`src/rtl/player_motion_if.sv`:
```
// Map lookup port shared with the tracer/overlay arbiter.
// master: player_motion drives req/col/row and samples gnt/val; slave: arbiter side.
interface player_motion_if;
    logic       map_req;
    logic       map_gnt;
    logic [3:0] map_col;
    logic [3:0] map_row;
    logic [1:0] map_val;

    modport master (
        output map_req,
        output map_col,
        output map_row,
        input  map_gnt,
        input  map_val
    );

    modport slave (
        input  map_req,
        input  map_col,
        input  map_row,
        output map_gnt,
        output map_val
    );
endinterface

```
`src/rtl/player_motion.sv`:
```
// Player position owner: applies move buttons once per frame tick, checking
// each axis against the map (X then Y) so the player slides along walls.
// Ports: clk, reset (async, active-high), tick, moveL/R/F/B buttons,
//   map (player_motion_if.master lookup port), playerX/playerY (signed QM.QN),
//   busy, bump (rejected-move pulse), overrun (tick while busy pulse).
module player_motion #(
    parameter int QM        = 6,
    parameter int QN        = 10,
    parameter int W         = QM + QN,
    parameter int START_X   = (2 << QN),
    parameter int START_Y   = (13 << QN) + (1 << (QN - 1)),
    parameter int MOVE_STEP = (1 << (QN - 7))
) (
    input  logic                 clk,
    input  logic                 reset,
    input  logic                 tick,
    input  logic                 moveL,
    input  logic                 moveR,
    input  logic                 moveF,
    input  logic                 moveB,
    player_motion_if.master      map,
    output logic [W-1:0]         playerX,
    output logic [W-1:0]         playerY,
    output logic                 busy,
    output logic                 bump,
    output logic                 overrun
);

    typedef enum logic [1:0] {
        IDLE,
        CHK_X,
        CHK_Y,
        DONE
    } state_t;

    localparam logic [W-1:0] STEP_P = W'(MOVE_STEP);
    localparam logic [W-1:0] STEP_N = W'(-MOVE_STEP);

    state_t       state;
    state_t       state_nx;
    logic [W-1:0] dx;
    logic [W-1:0] dy;
    logic         rej;

    logic [W-1:0] cand_x;
    logic [W-1:0] cand_y;
    logic         in_x;
    logic         in_y;
    logic         need_x;
    logic         need_y;
    logic         any_move;

    assign cand_x = playerX + dx;
    assign cand_y = playerY + dy;

    // integer part in 0..15 <=> every bit above the 4-bit cell index is zero
    assign in_x = (cand_x[W-1:QN+4] == '0);
    assign in_y = (cand_y[W-1:QN+4] == '0);

    assign need_x   = (dx != '0) && in_x;
    assign need_y   = (dy != '0) && in_y;
    assign any_move = moveL | moveR | moveF | moveB;

    always_ff @(posedge clk or posedge reset) begin
        if (reset) begin
            state <= IDLE;
        end else begin
            state <= state_nx;
        end
    end

    always_comb begin
        state_nx = state;
        unique case (state)
            IDLE: begin
                if (tick && any_move) begin
                    state_nx = CHK_X;
                end
            end
            CHK_X: begin
                if (!need_x || map.map_gnt) begin
                    state_nx = CHK_Y;
                end
            end
            CHK_Y: begin
                if (!need_y || map.map_gnt) begin
                    state_nx = DONE;
                end
            end
            DONE: begin
                state_nx = IDLE;
            end
            default: state_nx = IDLE;
        endcase
    end

    always_comb begin
        map.map_req = 1'b0;
        map.map_col = 4'd0;
        map.map_row = 4'd0;
        busy        = (state != IDLE);
        bump        = 1'b0;
        overrun     = tick && (state != IDLE);
        unique case (state)
            CHK_X: begin
                if (need_x) begin
                    map.map_req = 1'b1;
                    map.map_col = cand_x[QN+3:QN];
                    map.map_row = playerY[QN+3:QN];
                end
            end
            CHK_Y: begin
                // column uses X as already updated by CHK_X
                if (need_y) begin
                    map.map_req = 1'b1;
                    map.map_col = playerX[QN+3:QN];
                    map.map_row = cand_y[QN+3:QN];
                end
            end
            DONE: begin
                bump = rej;
            end
            default: ;
        endcase
    end

    always_ff @(posedge clk or posedge reset) begin
        if (reset) begin
            playerX <= W'(START_X);
            playerY <= W'(START_Y);
            dx      <= '0;
            dy      <= '0;
            rej     <= 1'b0;
        end else begin
            unique case (state)
                IDLE: begin
                    if (tick) begin
                        dx  <= moveL ? STEP_N : (moveR ? STEP_P : '0);
                        dy  <= moveF ? STEP_N : (moveB ? STEP_P : '0);
                        rej <= 1'b0;
                    end
                end
                CHK_X: begin
                    if (dx != '0) begin
                        if (!in_x) begin
                            rej <= 1'b1;
                        end else if (map.map_gnt) begin
                            if (map.map_val == 2'd0) begin
                                playerX <= cand_x;
                            end else begin
                                rej <= 1'b1;
                            end
                        end
                    end
                end
                CHK_Y: begin
                    if (dy != '0) begin
                        if (!in_y) begin
                            rej <= 1'b1;
                        end else if (map.map_gnt) begin
                            if (map.map_val == 2'd0) begin
                                playerY <= cand_y;
                            end else begin
                                rej <= 1'b1;
                            end
                        end
                    end
                end
                default: ;
            endcase
        end
    end

endmodule

```
`src/flat_wrapper.sv`:
```
// flat-port wrapper written by rule: the top's interface ports become plain ports
module player_motion_flat 
#(
    parameter int QM        = 6,
    parameter int QN        = 10,
    parameter int W         = QM + QN,
    parameter int START_X   = (2 << QN),
    parameter int START_Y   = (13 << QN) + (1 << (QN - 1)),
    parameter int MOVE_STEP = (1 << (QN - 7))
)
  (clk, reset, tick, moveL, moveR, moveF, moveB, playerX, playerY, busy, bump, overrun, map_map_req, map_map_col, map_map_row, map_map_gnt, map_map_val);
  player_motion_if map_i ();
  input  logic clk;
  input  logic reset;
  input  logic tick;
  input  logic moveL;
  input  logic moveR;
  input  logic moveF;
  input  logic moveB;
  output logic [W-1:0] playerX;
  output logic [W-1:0] playerY;
  output logic busy;
  output logic bump;
  output logic overrun;
  output wire logic [$bits(map_i.map_req)-1:0] map_map_req;
  output wire logic [$bits(map_i.map_col)-1:0] map_map_col;
  output wire logic [$bits(map_i.map_row)-1:0] map_map_row;
  input wire logic [$bits(map_i.map_gnt)-1:0] map_map_gnt;
  input wire logic [$bits(map_i.map_val)-1:0] map_map_val;
  assign map_map_req = map_i.map_req;
  assign map_map_col = map_i.map_col;
  assign map_map_row = map_i.map_row;
  assign map_i.map_gnt = map_map_gnt;
  assign map_i.map_val = map_map_val;
  player_motion #(.QM(QM), .QN(QN), .W(W), .START_X(START_X), .START_Y(START_Y), .MOVE_STEP(MOVE_STEP)) u_core (.clk(clk), .reset(reset), .tick(tick), .moveL(moveL), .moveR(moveR), .moveF(moveF), .moveB(moveB), .map(map_i), .playerX(playerX), .playerY(playerY), .busy(busy), .bump(bump), .overrun(overrun));
endmodule
```
`config.mk`:
```
export PLATFORM = asap7
export DESIGN_NAME = player_motion_flat
export DESIGN_NICKNAME = d
export VERILOG_FILES = /design/src/rtl/player_motion_if.sv /design/src/rtl/player_motion.sv /design/src/flat_wrapper.sv
export SDC_FILE = /design/constraint.sdc
export NUM_CORES = 1
export LEC_CHECK = 0
export ABC_AREA = 1
export CAP_MARGIN = 30
export CORE_ASPECT_RATIO = 2
export CORE_UTILIZATION = 31
export CORNER = BC
export DETAILED_ROUTE_END_ITERATION = 8
export DONT_BUFFER_PORTS = 1
export SYNTH_ARGS = -nofsm -noshare
export SYNTH_HDL_FRONTEND = slang
export SYNTH_SLANG_ARGS = --single-unit
```
`constraint.sdc`:
```
# times in ps, capacitances in fF
create_clock -name clk -period 487 [get_ports clk]
set_clock_uncertainty 20 [all_clocks]
set_input_delay 97.4 -clock clk [delete_from_list [all_inputs] [get_ports clk]]
set_output_delay 97.4 -clock clk [all_outputs]
set_load 5 [all_outputs]
```
==> key figures, run 1 <==
Final layout
  • Area Growth Syn to Fin: 9.653%
  • Fillers: between 800 and 900
  • Final Net Count: approximately 430
  • Non-Filler Instances: ~550
  • Share of cells above drive strength 1: between 30% and 40%
  • N_diodes: 0
  • Multi-input gate area: 31.55 um^2
  • Fin util: about a third
  • Flip-flop and latch area: ~13 um^2

Yosys
  • Main flop type after synthesis: DFFASRHQNx1
  • Cell count after synthesis: around 390
  • Top-count cell post-synth: INVx1
  • Yosys warns: 1
  • Yosys reg bits: 33
  • Netlist cell types: 31
  • Sequential element share of the synthesized area: ~25%
  • Largest area contributor in the netlist: DFFASRHQNx1
  • FFs w/ async S/R, synth: 100.0%
  • Synth top area cells: DFFASRHQNx1 25%, XOR2x2 11%, OAI21x1 8.9%, INVx1 6.4%, NAND2x1 6.3%
  • Synth Cell Area: about 50 um^2
  • Synth cell count leaders: 73 x INVx1, 38 x OAI21x1, 36 x NAND2x1
  • Mean Syn Cell Area: around 0.13 um^2
  • Top cell type's share of synthesized area: around a quarter

Clock network
  • Worst-path clk slew: around 18 ps
  • CTS tree: built
  • Clk sink count: 33
  • CTS Hold Bufs: 0
  • Clk Latency, worst-skew pair: approximately 43 ps
  • CTS resizes: 0
  • H-tree level count: 2
  • CTS Buf Count: 5
  • Post-CTS Setup Bufs: 0
  • Longest Clk Path Bufs: 2
  • Clock root buffer: BUFx4

Detailed routing
  • ANT nets after route: 0
  • WL final: approximately 930 um
  • DR iter-0 viols: 22
  • DR vias: roughly 3k
  • Wire length on M2: roughly 380 um
  • M3 routed WL: 445 um
  • DRC Markers: 0
  • Via density per instance: between 5 and 6
  • Wirelength per Cell: 1.688 um
  • M4 routed wirelength: between 60 and 70 um
  • First-pass DRT Iterations: 3

Worst setup path
  • CP Data Arrival Time: ~320 ps
  • CP Data Required Time: between 300 and 400 ps
  • CP Class: flip-flop to output pin
  • Reg2reg start: u_core.dx[14]
  • Worst R2R End: u_core.playerX[10]
  • R2R setup slack: between 100 and 150 ps
  • Crit. End Element: output pin
  • CP Launch Type: flip-flop
  • Worst reg-to-reg path cell count: 13
  • Critical path peak fanout: 12

Global route
  • Gr ovfl total: 0
  • Largest net degree at the start of global routing: 25
  • First-pass GRT wire length: 1.511 mm
  • Total GRT Usage: 5.470%
  • Vias in the first global route: between 2k and 3k

Pwr
  • Total power: around 0.0011 W
  • Cell area power density: roughly 20000 mW/mm^2
  • Pleak: around 30 nW
  • IR drop worst, VDD: roughly 3.2 mV

Timing
  • Final WS setup: approximately 53 ps
  • Setup TNS: 0 ps
  • F_max: ~2.3 GHz
  • Slew margin rel.: between 50% and 60%
  • RSZ-0062 raised after global routing: false
  • Max Slew Vio Count: 0
  • Final period util: between 80% and 90%
  • Final setup violation count: 0
  • Hold Fails Final Rpt: 0
  • Worst Tran Pin Value: about 140 ps
  • Minimum clock period: 434.3 ps

Hold path
  • Worst Hold Class: flip-flop to flip-flop
  • Hold Crit Start: u_core.playerX[12]
  • Hold EP: u_core.playerX[12]
  • Hold path depth: 1

Floorplan
  • Row count: between 60 and 70
  • Core area: about 160 um^2
  • Full die area: around 220 um^2
  • Chip width: ~11 um
  • Initial Util: a little under a third
  • Die Span Y: 19.90 um
  • Ports: 54

Placement
  • HPWL after detailed placement: 744.2 um
  • Inst Count DP: roughly 540
  • Pre-CTS WS: ~97 ps
  • Final GP Congestion: 0.5418
  • Port bufs: 0

Run
  • Maxcap violations: 0

Status
  • Status: completed
## registers in the layout, summed over array words and instances (netlist names)
register        flops
u_core.dx           2
u_core.dy           2
u_core.playerX     13
u_core.playerY     13
u_core.rej          1
u_core.state        2
## worst max-delay path, cell delays in order, from the launching register on
cell         delay (ps)
DFFASRHQNx1          52
BUFx3                29
XOR2x2               37
NAND2x1              14
OAI21x1              16
NOR2x1               19
INVx2                12
OAI21x1               8
NAND2x1              16
NOR3x2               24
AO22x1               39
## worst max-delay path by stage
stage	endpoint	from
after floorplan	map_map_col[0]	u_core.dx[14]
after global placement	map_map_row[0]	u_core.dx[14]
after detailed placement	map_map_row[0]	u_core.dx[14]
after CTS	map_map_row[0]	u_core.dx[14]
after global routing	map_map_row[0]	u_core.dx[14]
final	map_map_col[1]	u_core.dy[14]
## area by class of cell
cell class                      count  share of cell area, %
Multi-Input combinational cell    259                  57.91
Inverter                           78                  6.395
Clock buffer                        7                  1.793
Sequential cell                    33                  22.96
Tap cell                          132                  7.064
Timing Repair Buffer                3                 0.5887
Clock inverter                      1                 0.1606
Tie cell                           39                  3.131
## per-layer routing
metal | global-route usage, % | vias to the layer above | share of wire, %
M7 | 0 | - | 0
M6 | 0 | 0 | 0
M5 | 1.700 | 0 | 4.0
M4 | 1.917 | 28 | 7.4
M3 | 10.83 | 108 | 48
M2 | 12.21 | 1693 | 41
M1 | - | 1209 | -
## power breakdown
part           switching (W)  internal (W)
Sequential         0.0000357      0.000130
Combinational       0.000497      0.000346
Clock              0.0000402     0.0000534
Total               0.000573      0.000529
## layout by cell type, fill, tap and decap left out, types with 3 or more instances in the layout
| cell | instances |
|---|---|
| AND3x1 | 3 |
| AO22x1 | 8 |
| AO21x1 | 7 |
| AND2x2 | 5 |
| AND2x4 | 4 |
| NOR2x1 | 28 |
| NAND2x2 | 21 |
| NAND2x1 | 36 |
| XOR2x2 | 33 |
| INVx1 | 73 |
| NOR2x2 | 3 |
| BUFx4 | 5 |
| AOI21x1 | 12 |
| DFFASRHQNx1 | 33 |
| OAI21x1 | 38 |
| NAND3x1 | 12 |
| INVx2 | 5 |
| TIEHIx1 | 33 |
| XNOR2x2 | 10 |
| OA21x2 | 30 |
| TIELOx1 | 6 |
## cells by family after synthesis
logic type               count (synthesis)  share of synthesized area (%)
AO/OA/AOI/OAI                           96                          21.48
buffers and inverters                   94                          11.15
AND/OR/NAND/NOR                        117                          26.97
XOR/XNOR                                44                          14.23
adder cells (fa/ha/maj)                  2                         0.8216
flip-flops                              33                          25.18
other                                    2                         0.1761
## metrics by stage
step,cell area (um^2),hold WS (ps)
5_1_grt,54.49,25.86
3_3_place_gp,53.42,23.32
2_1_floorplan,51.31,21.91
4_1_cts,54.49,24.20
3_5_place_dp,53.42,23.93
6_report,54.49,23.90
No activity file was read; power rests on OpenSTA's default activity.
==> run 2: changes to the inputs <==
--- a/config.mk
+++ b/config.mk
@@ -5,7 +5,7 @@
 export SDC_FILE = /design/constraint.sdc
 export NUM_CORES = 1
 export LEC_CHECK = 0
-export ABC_AREA = 1
+export ABC_AREA = 0
 export CAP_MARGIN = 30
 export CORE_ASPECT_RATIO = 2
 export CORE_UTILIZATION = 31
==> key figures, run 2 <==
Timing
  • Final setup violation count: 0 (unchanged)
  • Final WS setup: 9.947 ps (-42.76 ps)
  • Minimum clock period: 477.1 ps (+42.76 ps)
  • F_max: 2.096 GHz (-9.0%)
  • RSZ-0062 raised after global routing: true
  • Hold Fails Final Rpt: 0 (unchanged)
  • Worst Tran Pin Value: 171.3 ps (+28.23 ps)
  • Final period util: 97.96% (+8.8 points)
  • Max Slew Vio Count: 0 (unchanged)
  • Slew margin rel.: 46.47% (-8.8 points)

Worst setup path
  • CP Launch Type: flip-flop
  • Crit. End Element: output pin
  • Worst reg-to-reg path cell count: 11 (-2)
  • CP Class: flip-flop to output pin
  • CP Data Required Time: 370 ps (about the same)
  • Critical path peak fanout: 18 (+6)
  • CP Data Arrival Time: 360 ps (+43 ps)
  • Worst R2R End: u_core.playerY[5]
  • Reg2reg start: u_core.playerY[4]
  • R2R setup slack: 110 ps (-2 ps)

Yosys
  • Yosys warns: 1 (unchanged)
  • Simple-gate share of the synthesized area: 25.28% (-1.7 points)
  • Top cell type's share of synthesized area: 28.58% (+3.4 points)
  • Largest area contributor in the netlist: DFFASRHQNx1
  • Netlist cell types: 39 (+26%)
  • Post-synthesis adder-cell area fraction: 0.9327% (+0.11 points)
  • Combinational family with the most area after synthesis: simple AND/OR/NAND/NOR gates
  • Sequential element share of the synthesized area: 28.58% (+3.4 points)
  • FFs w/ async S/R, synth: 100.0% (unchanged)
  • Yosys reg bits: 33 (unchanged)
  • Synth top area cells: DFFASRHQNx1 29%, XNOR2x2 9.2%, OR3x1 6.0%, OA21x2 5.4%, INVx1 4.4%
  • Synth cell count leaders: 44 x INVx1, 33 x DFFASRHQNx1, 30 x OR3x1
  • Compound-cell area share of the yosys netlist: 21.25% (-0.23 points)
  • XOR/XNOR share of the synthesized area: 12.66% (-1.6 points)
  • Mean Syn Cell Area: 0.1287 um^2 (+0.52%)
  • Top-count cell post-synth: INVx1
  • Synth Cell Area: 43.77 um^2 (-12%)
  • Main flop type after synthesis: DFFASRHQNx1
  • Cell count after synthesis: 340 (-12%)

Clock network
  • H-tree level count: 2 (unchanged)
  • CTS tree: built
  • Clk Latency, worst-skew pair: 42 ps (about the same)
  • Worst-path clk slew: 17 ps (about the same)
  • Longest Clk Path Bufs: 2 (unchanged)
  • CTS Buf Count: 5 (unchanged)
  • Clock root buffer: BUFx4
  • Clk sink count: 33 (unchanged)

Final layout
  • Most frequent cells in the layout: 42 x INVx1, 33 x DFFASRHQNx1, 33 x TIEHIx1
  • Non-Filler Instances: 489 (-11%)
  • Final instance area: 48.62 um^2 (-11%)
  • N_diodes: 0 (unchanged)
  • Commonest non-fill, non-tap cell in the layout: INVx1
  • Biggest regs: u_core.playerX (13), u_core.playerY (13)
  • Area Growth Syn to Fin: 11.09%
  • Share of cells above drive strength 1: 30.25% (+0.25 points)
  • Final Net Count: 378 (-12%)

Pwr
  • Clock network power share: 11.4% (+2.9 points)
  • Internal power: 0.0004364 W (-18%)
  • Reg power frac: 24.1% (+9.1 points)
  • Net Sw Frac: 46.92% (-5.0 points)
  • Logic pwr share: 64.5% (-12 points)
  • Cell area power density: 16910 mW/mm^2 (-16%)
  • IR drop worst, VDD: 3.392 mV (+5.2%)
  • Pleak: 27.18 nW (-12%)
  • Net switching power figure: 0.0003858 W (-33%)

Floorplan
  • Chip width: 10.40 um (-5.0%)
  • Row count: 61 (-7.6%)
  • Core area: 137.9 um^2 (-13%)
  • Full die area: 195.6 um^2 (-10%)
  • Ports: 54 (unchanged)
  • Initial Util: 31.75% (+0.46 points)
  • Die Span Y: 18.80 um (-5.5%)

Global route
  • Gr ovfl total: 0 (unchanged)
  • Vias in the first global route: 2961 (+0.30%)
  • Largest net degree at the start of global routing: 26 (+4.0%)
  • Total GRT Usage: 6.307% (+0.84 points)
  • First-pass GRT wire length: 1.541 mm (+2.0%)

Hold path
  • Hold EP: u_core.playerY[15]
  • Hold Crit Start: u_core.playerY[15]
  • Worst Hold Class: flip-flop to flip-flop
  • Hold path depth: 1 (unchanged)

Placement
  • Pre-CTS WS: 40.41 ps (-56.53 ps)
  • DP Area: 47.27 um^2 (-12%)
  • Inst Count DP: 479 (-12%)
  • HPWL after detailed placement: 787.3 um (+5.8%)
  • Port bufs: 0 (unchanged)
  • Final GP Congestion: 0.5768 (+6.5%)

Detailed routing
  • DR iter-0 viols: 75 (+240%)
  • Wirelength per Cell: 2.067 um (+22%)
  • WL final: 1.011 mm (+8.5%)
  • Via density per instance: 6.573 (+19%)
  • ANT nets after route: 0 (unchanged)
  • DR vias: 3214 (+5.8%)
  • DRC Markers: 0 (unchanged)
  • Max layer used: M5
  • M4 routed wirelength: 67 um (-2.9%)
  • Wire length on M2: 289 um (-24%)
  • First-pass DRT Iterations: 3 (unchanged)
  • M3 routed WL: 587 um (+32%)

Run
  • Maxcap violations: 0 (unchanged)

Status
  • Status: completed
==> run 2: power groups by stage <==
stage | Clock (W) | Combinational, W | Sequential [W]
detailed placement | 0 | 0.000523 | 0.000202
finish | 0.0000939 | 0.000530 | 0.000198
global placement | 0 | 0.000520 | 0.000202
floorplan | 0 | 0.000513 | 0.000181
CTS | 0.0000959 | 0.000529 | 0.000199
global route | 0.0000979 | 0.000550 | 0.000201
==> run 2: area by class of cell <==
cell class / instances / area [um^2]
fill: 694 / 89.23
multi-input combinational: 229 / 26.38
inverter: 45 / 2.012
sequential: 33 / 12.51
tap: 122 / 3.558
tie: 39 / 1.706
clock buffer: 8 / 1.094
timing repair buffer: 13 / 1.371
==> run 2: how the worst max path moves through the flow <==
| stage | cells after the start | end | start | slack [ps] |
|---|---|---|---|---|
| global route | 10 | map_map_row[1] | u_core.playerY[4] | -2 |
| global placement | 10 | map_map_row[1] | u_core.dy[3] | 43 |
| CTS | 10 | map_map_row[1] | u_core.playerY[3] | 2 |
| detailed placement | 10 | map_map_col[1] | u_core.playerX[4] | 40 |
| floorplan | 12 | map_map_row[1] | u_core.dy[14] | 38 |
| finish | 10 | map_map_row[1] | u_core.playerY[4] | 10 |
==> run 2: worst max-delay path: stages (launching register included) <==
cell and delay [ps]:
DFFASRHQNx1 53, INVx2 22, FAx1 21, OR3x1 24, OR4x1 33, AO22x2 25, AO32x1 27, XNOR2x1 17
OR3x4 48, OA21x2 23, OAI21x1 19
==> run 2: logic make-up (layout without fill, tap and decap cells) <==
| group | after synthesis | after routing |
|---|---|---|
| simple gates | 115 | 115 |
| compound gates | 78 | 78 |
| buf+inv | 76 | 66 |
| xor+xnor | 34 | 34 |
| flops | 33 | 33 |
| fa+ha+maj | 2 | 2 |
| other cells | 2 | 39 |
==> run 2: per-stage QoR <==
step                      hold slack [ps]  power (W)  setup TNS (ps)  utilization (%)
after global routing                25.32  0.0008495          -1.850            35.27
after detailed placement            25.34  0.0007258               0            34.29
after global placement              26.02  0.0007221               0            34.06
final                               25.34  0.0008223               0            35.27
after CTS                           25.64  0.0008237               0            35.20
after floorplan                     23.07  0.0006934               0                -
==> run 2: routing by layer <==
layer,GRT usage (%),vias to the layer above
M7,0,-
M6,0,0
M5,3.174,0
M4,1.596,48
M3,15.52,173
M2,10.07,1825
M1,-,1168
==> run 2: repair_timing <==
item	CTS	global route
setup buffers	1	1
hold buffers	0	0
setup endpoints to repair	3	2
gates resized for setup	3	1
==> run 3: changes to the inputs <==
--- a/config.mk
+++ b/config.mk
@@ -8,6 +8,7 @@
 export ABC_AREA = 0
 export CAP_MARGIN = 30
 export CORE_ASPECT_RATIO = 2
+export CORE_MARGIN = 1.2
 export CORE_UTILIZATION = 31
 export CORNER = BC
 export DETAILED_ROUTE_END_ITERATION = 8
==> key figures, run 3 (synthesized netlist as in run 2, its figures left out) <==
Pwr
  • Clock network power share: 11.3% (about the same)
  • Logic pwr share: 64.4% (about the same)
  • Total power: 0.0008233 W (+0.13%)
  • Net switching power figure: 0.0003832 W (-0.69%)
  • Internal power: 0.0004402 W (+0.85%)
  • Reg power frac: 24.3% (+0.2 points)
  • IR drop worst, VDD: 2.875 mV (-15%)
  • Cell area power density: 16900 mW/mm^2 (about the same)
  • Net Sw Frac: 46.54% (-0.38 points)
  • Pleak: 27.29 nW (+0.39%)

Floorplan
  • Ports: 54 (unchanged)
  • Initial Util: 31.96% (+0.21 points)
  • Full die area: 207.4 um^2 (+6.1%)
  • Die Span Y: 19.20 um (+2.1%)
  • Core area: 137.0 um^2 (-0.64%)
  • Chip width: 10.80 um (+3.8%)
  • Row count: 61 (unchanged)

Global route
  • Gr ovfl total: 0 (unchanged)
  • First-pass GRT wire length: 1.514 mm (-1.8%)
  • Largest net degree at the start of global routing: 26 (unchanged)
  • Vias in the first global route: 2909 (-1.8%)
  • Total GRT Usage: 5.860% (-0.45 points)

Detailed routing
  • DR iter-0 viols: 87 (+16%)
  • Wirelength per Cell: 2.024 um (-2.1%)
  • M3 routed WL: 574 um (-2.2%)
  • Via density per instance: 6.348 (-3.4%)
  • Wire length on M2: 284 um (-1.7%)
  • WL final: 994 um (-1.7%)
  • ANT nets after route: 0 (unchanged)
  • DR vias: 3117 (-3.0%)
  • First-pass DRT Iterations: 2 (-1)
  • DRC Markers: 0 (unchanged)
  • M4 routed wirelength: 81 um (+21%)

Timing
  • Final period util: 97.18% (-0.78 points)
  • Max Slew Vio Count: 0 (unchanged)
  • RSZ-0062 raised after global routing: false
  • Final WS setup: 13.74 ps (+3.798 ps)
  • Minimum clock period: 473.3 ps (-3.798 ps)
  • F_max: 2.113 GHz (+0.80%)
  • Hold Fails Final Rpt: 0 (unchanged)
  • Final setup violation count: 0 (unchanged)
  • Worst Tran Pin Value: 178.3 ps (+7.023 ps)
  • Setup TNS: 0 ps (unchanged)
  • Slew margin rel.: 44.28% (-2.2 points)

Clock network
  • H-tree level count: 2 (unchanged)
  • Clk Latency, worst-skew pair: 42 ps (about the same)
  • CTS Hold Bufs: 0 (unchanged)
  • Clk sink count: 33 (unchanged)
  • Longest Clk Path Bufs: 2 (unchanged)
  • Clock root buffer: BUFx4
  • Worst-path clk slew: 16 ps (about the same)
  • CTS Buf Count: 5 (unchanged)
  • CTS tree: built

Worst setup path
  • CP Class: flip-flop to output pin
  • CP Data Arrival Time: 356 ps (-4 ps)
  • Crit. End Element: output pin
  • CP Data Required Time: 370 ps (about the same)
  • Slowest stage delay, CP: 53 ps (about the same)
  • CP Launch Type: flip-flop
  • Critical path, cell by cell: INVx2, FAx1, OR3x1, OR4x1, AO22x2, AO32x1, XNOR2x1, OR3x2, OA21x2, OAI21x1
  • Slowest CP cell: DFFASRHQNx1
  • Critical path peak fanout: 11 (-7)

Final layout
  • Final Net Count: 380 (+0.53%)
  • Biggest regs: u_core.playerX (13), u_core.playerY (13)
  • Most frequent cells in the layout: 42 x INVx1, 33 x DFFASRHQNx1, 33 x TIEHIx1
  • Area Growth Syn to Fin: 11.29%
  • Share of cells above drive strength 1: 30.62% (+0.38 points)
  • Commonest non-fill, non-tap cell in the layout: INVx1
  • Fillers: 696 (+0.29%)
  • N_diodes: 0 (unchanged)

Placement
  • Pre-CTS WS: 41.38 ps (+0.9646 ps)
  • Port bufs: 0 (unchanged)
  • Final GP Congestion: 0.5720 (-0.83%)
  • HPWL after detailed placement: 791.5 um (+0.53%)

Run
  • Maxcap violations: 0 (unchanged)

Hold path
  • Worst Hold Class: flip-flop to flip-flop

Status
  • Status: completed
-- run 3: worst max-delay path, delay by kind of cell (launching register included) --
kind / cells / cell delay [ps]
flops: 1 / 53
simple gates: 3 / 98
xor+xnor: 1 / 17
fa+ha+maj: 1 / 26
buf+inv: 1 / 22
compound gates: 4 / 95
-- run 3: final timing paths --
kind	start	endpoint	slack, ps	cells past startpoint
worst max register to register	u_core.playerY[4]	u_core.playerY[8]	102	11
worst min register to register	u_core.playerY[9]	u_core.playerY[9]	27	1
worst min-delay path	u_core.playerY[9]	u_core.playerY[9]	27	1
max in group asynchronous	reset	u_core.state[1]	326	2
min in group asynchronous	reset	u_core.playerX[12]	51	1
worst max-delay path	u_core.playerY[4]	map_map_row[1]	14	10
-- run 3: power by group through the flow --
| stage | Combinational (W) | Sequential (W) | Clock, W |
|---|---|---|---|
| after floorplan | 0.000513 | 0.000181 | 0 |
| after global placement | 0.000519 | 0.000204 | 0 |
| after detailed placement | 0.000521 | 0.000204 | 0 |
| after CTS | 0.000526 | 0.000200 | 0.0000948 |
| after global routing | 0.000554 | 0.000203 | 0.0000983 |
| final | 0.000530 | 0.000200 | 0.0000932 |
-- run 3: timing repair --
action | CTS | global route
setup buffers | 1 | 3
gates resized for setup | 1 | 2
gates cloned | 0 | 0
pin swaps | 1 | 1
endpoints found under the hold margin | 0 | 0
setup endpoints to repair | 2 | 8
-- run 3: cell type report --
type | instances | area [um^2] | area share, %
Multi-Input combinational cell | 229 | 26.35 | 54.09
Sequential cell | 33 | 12.51 | 25.68
Tap cell | 122 | 3.558 | 7.303
Inverter | 45 | 2.012 | 4.130
Tie cell | 39 | 1.706 | 3.502
Timing Repair Buffer | 15 | 1.487 | 3.053
Clock buffer | 8 | 1.094 | 2.245
-- run 3: routing by layer --
layer	track usage [%]	vias up	share of wire, %
M1	-	1170	-
M2	9.784	1736	29
M3	13.88	168	58
M4	1.956	43	8.1
M5	2.486	0	5.3
M6	0	0	0
M7	0	-	0
-- run 3: per-stage QoR --
step / utilization, % / hold WS (ps) / cells / instance area, um^2
after global placement: 34.32 / 25.99 / 478 / 47.01
after detailed placement: 34.47 / 26.46 / 479 / 47.21
after floorplan: - / 23.07 / 377 / 45.39
after CTS: 35.34 / 26.82 / 488 / 48.41
final: 35.57 / 26.85 / 491 / 48.71
after global routing: 35.57 / 26.27 / 491 / 48.71
